$ cat config.mk
export PLATFORM = ihp-sg13g2
export DESIGN_NAME = exit_controller
export DESIGN_NICKNAME = d
export VERILOG_FILES = /design/src/rtl/parking_pkg.sv /design/src/rtl/exit_controller_slot_register.sv /design/src/rtl/exit_controller.sv
export SDC_FILE = /design/constraint.sdc
export NUM_CORES = 1
export LEC_CHECK = 0
export ABC_AREA = 0
export BUFFER_PORTS_ARGS = -buffer_cell sg13g2_buf_2
export CORE_AREA = 24 24 87 90
export CTS_CLUSTER_SIZE = 8
export DETAILED_ROUTE_END_ITERATION = 8
export DIE_AREA = 0 0 111 114
export PLACE_DENSITY_LB_ADDON = 0.2
export SLEW_MARGIN = 20
export SYNTH_ARGS = -nofsm -noshare
export SYNTH_HDL_FRONTEND = slang
export SYNTH_SLANG_ARGS = --single-unit
$ cat constraint.sdc
create_clock -name clk -period 3 [get_ports clk]
set_clock_uncertainty 0.1 [all_clocks]
set_input_delay 0.6 -clock clk [delete_from_list [all_inputs] [get_ports clk]]
set_output_delay 0.6 -clock clk [all_outputs]
set_load 0.05 [all_outputs]
$ cat src/rtl/parking_pkg.sv
// Shared definitions for the parking-lot slot logic.
// Holds the default sizing, the exit FSM state encoding and the reset value
// of the free-slot bitmap.
package parking_pkg;

    localparam int SLOTS       = 8;
    localparam int SLOT_W      = 3;
    localparam int GATE_CYCLES = 4;

    typedef enum logic [1:0] {
        IDLE    = 2'd0,
        CHECK   = 2'd1,
        OPEN    = 2'd2,
        RELEASE = 2'd3
    } exit_state_t;

    localparam logic [SLOTS-1:0] ALL_FREE = {SLOTS{1'b1}};

endpackage

$ cat src/rtl/exit_controller_slot_register.sv
// slot_register: free-slot bitmap (bit i = 1 means slot i is free).
// Ports:
//   clk, rst            - clock, synchronous active-high reset (-> all free)
//   rel, rel_slot       - mark rel_slot free
//   claim, claim_slot   - mark claim_slot occupied
//   capacity            - registered bitmap
// A release and a claim in the same cycle are applied release first, so a
// claim on the slot being released leaves it occupied.
module slot_register
    import parking_pkg::*;
#(
    parameter int SLOTS  = parking_pkg::SLOTS,
    parameter int SLOT_W = parking_pkg::SLOT_W
) (
    input  logic              clk,
    input  logic              rst,
    input  logic              rel,
    input  logic [SLOT_W-1:0] rel_slot,
    input  logic              claim,
    input  logic [SLOT_W-1:0] claim_slot,
    output logic [SLOTS-1:0]  capacity
);

    logic [SLOTS-1:0] cap_nxt;

    always_comb begin
        cap_nxt = capacity;
        if (rel)
            cap_nxt[rel_slot] = 1'b1;
        // Claim applied last so it wins on a same-slot collision.
        if (claim)
            cap_nxt[claim_slot] = 1'b0;
    end

    always_ff @(posedge clk) begin
        if (rst)
            capacity <= {SLOTS{1'b1}};
        else
            capacity <= cap_nxt;
    end

endmodule

$ cat src/rtl/exit_controller.sv
// exit_controller: owns the parking free-slot bitmap and sequences car exits.
// Ports:
//   clk, rst                 - clock, synchronous active-high reset
//   exit, exit_slot          - exit request, sampled only while idle
//   entry_claim, entry_slot  - one-cycle pulse marking entry_slot occupied
//   parking_capacity         - free-slot bitmap (1 = free)
//   gate_open                - exit gate drive, high GATE_CYCLES cycles
//   exit_done                - pulse when the slot has been freed
//   exit_error               - pulse when the exit slot was already free
//   busy                     - high whenever the FSM is not idle
// Every output is a register; the FSM sets each one on the edge that enters
// the state it belongs to, so the outputs line up with the state register.
module exit_controller
    import parking_pkg::*;
#(
    parameter int SLOTS       = parking_pkg::SLOTS,
    parameter int GATE_CYCLES = parking_pkg::GATE_CYCLES,
    parameter int SLOT_W      = parking_pkg::SLOT_W
) (
    input  logic              clk,
    input  logic              rst,
    input  logic              exit,
    input  logic [SLOT_W-1:0] exit_slot,
    input  logic              entry_claim,
    input  logic [SLOT_W-1:0] entry_slot,
    output logic [SLOTS-1:0]  parking_capacity,
    output logic              gate_open,
    output logic              exit_done,
    output logic              exit_error,
    output logic              busy
);

    localparam int CNT_W = (GATE_CYCLES > 1) ? $clog2(GATE_CYCLES) : 1;

    exit_state_t       state;
    logic [SLOT_W-1:0] slot_q;
    logic [CNT_W-1:0]  cnt;
    logic              release_now;

    // The bitmap update for the exit lands on the same edge that raises
    // exit_done, i.e. the edge taken while in RELEASE.
    assign release_now = (state == RELEASE);

    slot_register #(
        .SLOTS  (SLOTS),
        .SLOT_W (SLOT_W)
    ) u_slots (
        .clk        (clk),
        .rst        (rst),
        .rel        (release_now),
        .rel_slot   (slot_q),
        .claim      (entry_claim),
        .claim_slot (entry_slot),
        .capacity   (parking_capacity)
    );

    always_ff @(posedge clk) begin
        if (rst) begin
            state      <= IDLE;
            slot_q     <= '0;
            cnt        <= '0;
            gate_open  <= 1'b0;
            exit_done  <= 1'b0;
            exit_error <= 1'b0;
            busy       <= 1'b0;
        end else begin
            exit_done  <= 1'b0;
            exit_error <= 1'b0;
            case (state)
                IDLE: begin
                    if (exit) begin
                        slot_q <= exit_slot;
                        busy   <= 1'b1;
                        state  <= CHECK;
                    end
                end
                CHECK: begin
                    if (parking_capacity[slot_q]) begin
                        // Nothing parked there: reject without touching the gate.
                        exit_error <= 1'b1;
                        busy       <= 1'b0;
                        state      <= IDLE;
                    end else begin
                        cnt       <= CNT_W'(GATE_CYCLES - 1);
                        gate_open <= 1'b1;
                        state     <= OPEN;
                    end
                end
                OPEN: begin
                    if (cnt == '0) begin
                        gate_open <= 1'b0;
                        state     <= RELEASE;
                    end else begin
                        cnt <= cnt - 1'b1;
                    end
                end
                RELEASE: begin
                    exit_done <= 1'b1;
                    busy      <= 1'b0;
                    state     <= IDLE;
                end
                default: state <= IDLE;
            endcase
        end
    end

endmodule

==> metrics.txt, run 1 <==
status=finished clean; reg2reg setup slack=1.81 ns; Tap Cells=0; total gr overflow=0; Crit. End Element=register; CP most frequent cell=nor2b_1; Core Util, Final=54.2%; Antenna diodes=0; Yosys top cell by area=dfrbpq_1; first-pass GRT wire length=4820 um; vias in the first global route=749; largest net degree at the start of global routing=9; Port-buffer cells=21; clock slew at reported path FFs=0.06 ns; pins over their slew limit=0; Root Buffer=buf_2; die span in x=111 um; period utilization=43.6%; max-fanout violation count=0; Slew @ Worst Pin=0.190 ns; RePlAce Congestion=0.492; Worst slew margin=92.4%; largest cells by area after synthesis=dfrbpq_1, o21ai_1, mux2_1; crit path launch type=primary input; Required @ worst endpoint=2.98 ns; CTS Buf Count=5; full die area=0.0127 sq mm; CTS sink cnt=19; # setup viols final=0; Longest Clk Path Bufs=2; nets@finish=150; Lkg Pwr=115 nW; setup bufs post-CTS=0; initial antenna violation count=0; Gate Count Post-Synth=95; Hold-fix buffers, CTS=0; Synth top area share=54.3%; max-cap viol count=0; data arrival time of the worst path=1.29 ns; Worst VDD drop=1.32 mV; HPWL after detailed placement=2420 um; Die Height=114 um; Max Fclk=765 MHz; min cycle time layout=1.31 ns; Avg WL per Cell=21.5 um; Post-Syn Area=0.00171 sq mm; pwr dens=232 mW/mm^2; Synth warnings=1; PostCTS Resize Cnt=0; core area=0.00380 sq mm; post-route ant nets=0; CTS tree=built; critical path type=in2reg; RSZ-0062 raised after global routing=no; Unique masters post-synth=20; Detailed Route WL=2990 um; Avg Cell Area, Syn=18.0 sq um; Initial Utilization=45.0%; Seq cells post-synth=19; crit path cell chain=buf_2 -> nor2b_1 -> nor2b_1 -> mux2_2 -> and2_1; slowest CP cell=mux2_2; Hold WC Path Type=reg2reg; sequential area share after synthesis=54.3%; Vias per Instance=5.30; share of layout cells above drive strength 1=20.1%; Residual DRC=0; DR iter-0 viols=37; Synth-to-Final Area Change=20.3%; Max H-tree Level=2; Synth Flop Type=dfrbpq_1; GRT Total Usage=3.73%; CP max stage delay=0.22 ns; Final TNS setup=0 ns; Skew-Pair Late Insertion Delay=0.19 ns; 1st-pass router iterations=4; IO Count=22; Rows=16; Hold Violations, Final=0; via count=737; CP Max Fanout=3
-- state kept, by name, summed over array words and instances (netlist names) --
signal and flops:
cnt 2, state 2, gate_open 1, u_slots.capacity 8
exit_error 1, slot_q 3, exit_done 1, busy 1
-- worst max-delay path, delay by kind of cell --
family        cells  cell delay [ns]
buf+inv           1             0.05
simple gates      3             0.42
mux               1             0.22
-- synthesized netlist by cell type, drive strengths merged, types with 2 or more instances --
cell / n
nand2b: 2
nor2: 7
and3: 4
nand2: 3
nor2b: 8
or2: 2
buf: 2
o21ai: 13
and2: 5
inv: 4
dfrbpq: 19
nor3: 5
mux2: 7
a21oi: 11
-- area by class of cell --
| type | instances | area [sq um] |
|---|---|---|
| fillers | 233 | 1740 |
| clock inverters | 1 | 5.44 |
| repair buffers | 22 | 198 |
| clock buffers | 5 | 45.4 |
| multi-input cells | 69 | 722 |
| tie cells | 19 | 138 |
| flip-flops and latches | 19 | 931 |
| inverters | 4 | 21.8 |
-- stage by stage --
stage | setup slack (ns) | cell area, sq um | hold slack [ns] | cells | power [mW]
2_1_floorplan | 1.60 | 1840 | 0.196 | 113 | 0.383
3_3_place_gp | 1.50 | 2010 | 0.190 | 133 | 0.394
3_5_place_dp | 1.49 | 2010 | 0.198 | 133 | 0.395
4_1_cts | 1.70 | 2060 | 0.214 | 139 | 0.482
5_1_grt | 1.65 | 2060 | 0.230 | 139 | 0.500
6_report | 1.69 | 2060 | 0.211 | 139 | 0.477
-- layout by cell type (no fill, tap or decap), drive strengths merged, types with 3 or more instances in the layout --
cell type and instances:
a21oi 11, and2 5, and3 4, buf 27, dfrbpq 19, inv 5
mux2 7, nand2 3, nor2 7, nor2b 8, nor3 5, o21ai 13
tiehi 19
-- per-layer routing --
| layer | vias to the layer above | GRT usage (%) | share of wire [%] | wire (um) |
|---|---|---|---|---|
| Metal5 | - | 0 | 0 | 0 |
| Metal4 | 0 | 0 | 1.0 | 31 |
| Metal3 | 10 | 6.11 | 46 | 1380 |
| Metal2 | 310 | 9.22 | 53 | 1580 |
| Metal1 | 417 | - | - | - |
-- final timing paths --
check | startpoint | end | cells past startpoint
worst max-delay path | exit | slot_q[0] | 5
worst max register to register | slot_q[0] | cnt[0] | 4
worst min register to register | gate_open | gate_open | 2
worst min-delay path | gate_open | gate_open | 2
-- power breakdown --
part	internal [mW]	total (mW)	switching, mW
registers	0.339	0.345	0.00626
logic	0.0200	0.0450	0.0250
clock network	0.0341	0.0874	0.0532
total	0.393	0.477	0.0845
-- logic make-up (layout without fill, tap and decap cells) --
| group | Yosys count | count (layout) | share of synthesized area, % |
|---|---|---|---|
| compound gates | 24 | 24 | 12.7 |
| buf+inv | 6 | 32 | 3.07 |
| flops | 19 | 19 | 54.3 |
| mux | 8 | 8 | 9.75 |
| other cells | 1 | 19 | 0.424 |
| simple gates | 37 | 37 | 19.7 |
Power figures use the tool's default switching activity.
==> inputs of run 2 (changes only) <==
Settings changed: ABC_AREA 0 to 1.
Clock period 3 ns to 1.15 ns, I/O delays scaled along.
==> run 2 against run 1 <==
  * Combinational power grew to 4.0 times the previous value
  * Register-to-register slack worse by 1.7 ns
  * Flip-flop and latch count stayed put
  * Core utilization is 3.0 points higher
==> metrics.txt, run 2 <==
status=finished clean (unchanged); biggest regs=u_slots.capacity x8, slot_q x3 (unchanged); R2R cell count=10 (was 4); Reg-to-Reg Start=slot_q[0] (unchanged); Gate Count Post-Synth=126 (was 95); IO Count=22 (unchanged); Residual DRC=0 (unchanged); largest cells by area after synthesis=dfrbpq_1, o21ai_1, nand2_1 (was dfrbpq_1, o21ai_1, mux2_1); global routing's busiest layer=Metal2 (unchanged); fin worst setup slack=0.0905 ns (was 1.69 ns); Slew @ Worst Pin=0.208 ns (was 0.190 ns); Avg WL per Cell=18.5 um (was 21.5 um); nets@finish=182 (was 150); CTS Buf Count=5 (unchanged); Seq cells post-synth=19 (unchanged); Post-Syn Area=0.00181 sq mm (was 0.00171 sq mm); Synth-to-Final Area Change=20.0% (was 20.3%); Rows=16 (unchanged); Max H-tree Level=2 (unchanged); max reg flops=8 (unchanged); commonest non-fill, non-tap cell in the layout=buf_2 (unchanged); Initial Utilization=47.7% (was 45.0%); clock share of power=17.3% (was 18.3%); hold path depth=3 (was 2); Metal4 GRT Util=0% (unchanged); Commonest cells post-synth=inv_1, nand2_1, o21ai_1 (was dfrbpq_1, o21ai_1, a21oi_1); CTS sink cnt=19 (unchanged); critical path type=reg2reg (was in2reg); sequential area share after synthesis=51.4% (was 54.3%); Logic pwr share=13.3% (was 9.4%); full die area=0.0127 sq mm (unchanged); Avg Cell Area, Syn=14.4 sq um (was 18.0 sq um); max-cap viol count=0 (unchanged); Root Buffer=buf_2 (unchanged); reg2reg setup slack=0.09 ns (was 1.81 ns); RSZ-0062 raised after global routing=no (unchanged); Synth warnings=1 (unchanged); Worst slew margin=91.7% (was 92.4%); Longest Clk Path Bufs=2 (unchanged); final instance area=0.00218 sq mm (was 0.00206 sq mm); Hold-fix buffers, CTS=0 (unchanged); Port-buffer cells=21 (unchanged); Lkg Pwr=109 nW (was 115 nW); HP Start=exit_slot[2] (was gate_open); min cycle time layout=1.06 ns; HPWL after detailed placement=2580 um (was 2420 um); Tap Cells=0 (unchanged); Inst Count DP=165 (was 133); Antenna diodes=0 (unchanged); total gr overflow=0 (unchanged); vias in the first global route=871 (was 749); most frequent cell after synthesis=inv_1 (was dfrbpq_1); Hold Violations, Final=0 (unchanged); Crit. End Element=register (unchanged); Required @ worst endpoint=1.12 ns (was 2.98 ns); Final TNS setup=0 ns (unchanged); initial antenna violation count=0 (unchanged); NetSw=0.290 mW (was 0.0845 mW); GRT Total Usage=3.81% (was 3.73%); RePlAce Congestion=0.490 (was 0.492); pre-CTS WS=0.117 ns (was 1.49 ns); CP Max Fanout=7 (was 3); pins over their slew limit=0 (unchanged); Hold WC Path Type=in2reg (was reg2reg); switching portion of total power=21.6% (was 17.7%); clock slew at reported path FFs=0.06 ns (about the same); period utilization=92.1%; Detailed Route WL=3160 um (was 2990 um); P_int=1.05 mW (was 0.393 mW); worst reg2reg path endpoint=busy (was cnt[0]); Metal2 Use GR=9.29% (was 9.22%); Max Fclk=944 MHz; data arrival time of the worst path=1.03 ns (was 1.29 ns); share of layout cells above drive strength 1=24.0% (was 20.1%); most flop-heavy register=u_slots.capacity (unchanged); via count=862 (was 737); most frequent cells in the layout=buf_2, inv_1, nand2_1, o21ai_1 (was buf_2, dfrbpq_1, tiehi); core area=0.00380 sq mm (unchanged); placed inst area=0.00212 sq mm (was 0.00201 sq mm); Finished Layout Cells=171 (was 139); CTS tree=built (unchanged); Skew-Pair Late Insertion Delay=0.19 ns (about the same); first-pass GRT wire length=5080 um (was 4820 um); Endpoint, Worst Hold=slot_q[2] (was gate_open); pwr dens=617 mW/mm^2 (was 232 mW/mm^2); Die Height=114 um (unchanged); setup bufs post-CTS=0 (unchanged); largest net degree at the start of global routing=9 (unchanged); PostCTS Resize Cnt=0 (unchanged); post-route ant nets=0 (unchanged); Flop pwr share=69.3% (was 72.3%); FILL cells=226 (was 233); grt Metal3 use=6.34% (was 6.11%); max-fanout violation count=0 (unchanged); crit path launch type=register (was primary input); Synth top area share=51.4% (was 54.3%); Vias per Instance=5.04 (was 5.30); # setup viols final=0 (unchanged); Worst VDD drop=10.9 mV (was 1.32 mV); 1st-pass router iterations=4 (unchanged); DR iter-0 viols=62 (was 37); Synth Flop Type=dfrbpq_1 (unchanged); Yosys top cell by area=dfrbpq_1 (unchanged); die span in x=111 um (unchanged); Unique masters post-synth=19 (was 20)
[run 2: cell count changes in the layout (fill, tap and decap cells not counted), moves of 5 or more]
cell,previous run,this run
nor2b_1,8,0
nand2_2,0,8
inv_1,5,23
mux2_1,6,0
nand2_1,3,21
nand3_1,0,7
and2_1,5,0
o21ai_1,13,21
[run 2: area by class of cell]
class                           count  area [sq um]  area share [%]
Clock buffer                        5          45.4            2.09
Clock inverter                      1          5.44           0.250
Inverter                           24           138            6.34
Multi-Input combinational cell     79           706            32.4
Sequential cell                    19           931            42.8
Tie cell                           19           138            6.34
Timing Repair Buffer               24           212            9.76
[run 2: critical path, stage by stage, from the launching register on]
cell	delay, ns
dfrbpq_1	0.28
inv_4	0.06
nand2_2	0.04
nand2_2	0.05
nand2_2	0.04
nand2_2	0.05
nor2_2	0.07
nand2_2	0.09
nand3_1	0.07
nand2_2	0.05
a21oi_2	0.05
[run 2: metal layers]
metal,up-vias,wire (um)
Metal3,13,1390
Metal5,-,0
Metal1,487,-
Metal4,0,87
Metal2,362,1680
[run 2: power groups by stage]
stage	Clock (mW)	Sequential (mW)	Combinational, mW
global placement	0	0.944	0.177
floorplan	0	0.971	0.102
CTS	0.241	0.930	0.180
global route	0.281	0.932	0.199
detailed placement	0	0.944	0.179
finish	0.233	0.930	0.179
[run 2: per-stage QoR]
step	hold slack, ns	util [%]	total power [mW]
global placement	0.196	55.9	1.12
floorplan	0.181	-	1.07
global route	0.111	57.2	1.41
finish	0.147	57.2	1.34
detailed placement	0.196	55.9	1.12
CTS	0.135	57.2	1.35
[run 2: cell families after synthesis]
family	synth area share, %
AO/OA/AOI/OAI	15.6
other	0.400
buffers and inverters	9.31
flip-flops	51.4
AND/OR/NAND/NOR	23.3
[run 2: how the worst max path moves through the flow]
| stage | start | endpoint | slack (ns) | cells after the start |
|---|---|---|---|---|
| 6_report | slot_q[0] | busy | 0.09 | 10 |
| 3_5_place_dp | slot_q[0] | busy | 0.12 | 10 |
| 4_1_cts | slot_q[0] | busy | 0.09 | 10 |
| 3_3_place_gp | slot_q[0] | busy | 0.15 | 10 |
| 2_1_floorplan | u_slots.capacity[1] | busy | 0.13 | 9 |
| 5_1_grt | slot_q[0] | busy | 0.005 | 10 |
==> inputs of run 3 (changes only) <==
Settings changed: CORE_AREA 24 24 87 90 to not set, CORE_MARGIN set to 24, CORE_UTILIZATION set to 36, CTS_CLUSTER_DIAMETER set to 200, DIE_AREA 0 0 111 114 to not set.
==> run 3 against run 2 <==
  * Die area rose by 12%
  * Combinational power barely moved
  * Final area rose by 1.6%
  * Critical path type unchanged
  * Hold slack got worse by 0.0021 ns
  * Core utilization fell by 11 points
  * Wire length fell by 1.1%
  * Clock power rose by 31%
  * Global-route usage fell by 0.52 points
  * Non-clock buffer count rose by 1
==> metrics.txt, run 3 (same netlist as run 2, synthesis figures left out) <==
# setup viols final=0 (unchanged); crit path launch type=register (unchanged); nets@finish=183 (was 182); pwr dens=643 mW/mm^2 (was 617 mW/mm^2); CTS tree=built (unchanged); data arrival time of the worst path=1.03 ns (about the same); initial antenna violation count=0 (unchanged); Tap Cells=0 (unchanged); Worst VDD drop=4.80 mV (was 10.9 mV); CTS Buf Count=5 (unchanged); share of layout cells above drive strength 1=23.8% (was 24.0%); Lkg Pwr=169 nW (was 109 nW); most flop-heavy register=u_slots.capacity (unchanged); max reg flops=8 (unchanged); die span in x=119 um (was 111 um); Metal3 wire len=1350 um (was 1390 um); Avg WL per Cell=18.2 um (was 18.5 um); DR iter-0 viols=45 (was 62); commonest non-fill, non-tap cell in the layout=inv_1 (was buf_2); period utilization=92.2% (was 92.1%); Inst Count DP=166 (was 165); PostCTS Resize Cnt=0 (unchanged); core area=0.00480 sq mm (was 0.00380 sq mm); Skew-Pair Late Insertion Delay=0.19 ns (about the same); setup bufs post-CTS=0 (unchanged); Port-buffer cells=21 (unchanged); Hold Violations, Final=0 (unchanged); pins over their slew limit=0 (unchanged); Metal2 Wirelength=1750 um (was 1680 um); min cycle time layout=1.06 ns (about the same); Max H-tree Level=2 (unchanged); register area=931 sq um (unchanged); Worst slew margin=91.6% (was 91.7%); IO Count=22 (unchanged); CP Max Fanout=7 (unchanged); total gr overflow=0 (unchanged); Hold WC Path Type=in2reg (unchanged); Slew @ Worst Pin=0.211 ns (was 0.208 ns); Final TNS setup=0 ns (unchanged); via count=861 (was 862); clock slew at reported path FFs=0.04 ns (was 0.06 ns); GRT Total Usage=3.29% (was 3.81%); Crit. End Element=register (unchanged); HPWL after detailed placement=2640 um (was 2580 um); status=finished clean (unchanged); Rows=18 (was 16); Antenna diodes=0 (unchanged); Finished Layout Cells=172 (was 171); Initial Utilization=37.8% (was 47.7%); full die area=0.0142 sq mm (was 0.0127 sq mm); CTS sink cnt=19 (unchanged); Root Buffer=buf_4 (was buf_2); largest net degree at the start of global routing=9 (unchanged); highest routed layer=Metal4 (unchanged); first-pass GRT wire length=5050 um (was 5080 um); pre-CTS WS=0.102 ns (was 0.117 ns); max-cap viol count=0 (unchanged); post-route ant nets=0 (unchanged); fin worst setup slack=0.0893 ns (was 0.0905 ns); reg2reg setup slack=0.09 ns (about the same); Longest Clk Path Bufs=2 (unchanged); Hold-fix buffers, CTS=0 (unchanged); biggest regs=u_slots.capacity x8, slot_q x3 (unchanged); Detailed Route WL=3130 um (was 3160 um); RSZ-0062 raised after global routing=no (unchanged); Required @ worst endpoint=1.11 ns (was 1.12 ns); Synth-to-Final Area Change=21.9% (was 20.0%); Max Fclk=943 MHz (was 944 MHz); max-fanout violation count=0 (unchanged); Residual DRC=0 (unchanged); Die Height=119 um (was 114 um); FILL cells=297 (was 226); area of the multi-input gates=706 sq um (unchanged); RePlAce Congestion=0.477 (was 0.490); most frequent cells in the layout=inv_1, nand2_1, o21ai_1, buf_2 (was buf_2, inv_1, nand2_1, o21ai_1); Vias per Instance=5.01 (was 5.04); vias in the first global route=905 (was 871); 1st-pass router iterations=4 (unchanged); critical path type=reg2reg (unchanged); routed wire length on Metal4=30 um (was 87 um)
run 3: cell count changes in the layout (fill, tap and decap cells not counted):
cell / change
buf_1: +1
buf_2: -5
buf_4: +5
run 3: final timing paths:
kind / to / cells past startpoint / start
setup / recovery: busy / 10 / slot_q[0]
hold / removal: slot_q[2] / 3 / exit_slot[2]
setup reg to reg: busy / 10 / slot_q[0]
hold reg to reg: busy / 2 / busy
run 3: through the flow:
step	power (mW)	hold slack (ns)	instance area (sq um)	utilization (%)
2_1_floorplan	1.07	0.181	1940	-
3_3_place_gp	1.12	0.192	2130	44.4
5_1_grt	1.48	0.149	2210	46.0
3_5_place_dp	1.13	0.204	2130	44.4
4_1_cts	1.43	0.144	2210	46.0
6_report	1.42	0.145	2210	46.0
run 3: layout make-up:
| class | count | area share, % |
|---|---|---|
| repair buffers | 25 | 9.93 |
| flip-flops and latches | 19 | 42.1 |
| inverters | 24 | 6.24 |
| clock buffers | 5 | 3.28 |
| clock inverters | 1 | 0.246 |
| tie cells | 19 | 6.24 |
| multi-input cells | 79 | 31.9 |
run 3: report_power, final:
part | switching [mW] | internal [mW] | total, mW
clock | 0.143 | 0.162 | 0.305
combinational | 0.122 | 0.0581 | 0.180
sequential | 0.0254 | 0.911 | 0.936
run 3: critical path: stages (launching register included):
cell	delay [ns]
dfrbpq_1	0.28
inv_4	0.06
nand2_2	0.04
nand2_2	0.05
nand2_2	0.03
nand2_2	0.05
nor2_2	0.08
nand2_2	0.09
nand3_1	0.06
nand2_2	0.06
a21oi_2	0.06
run 3: routing by layer:
| layer | global-route usage, % | vias up |
|---|---|---|
| Metal1 | - | 490 |
| Metal2 | 8.24 | 361 |
| Metal3 | 5.26 | 10 |
| Metal4 | 0 | 0 |
| Metal5 | 0 | - |
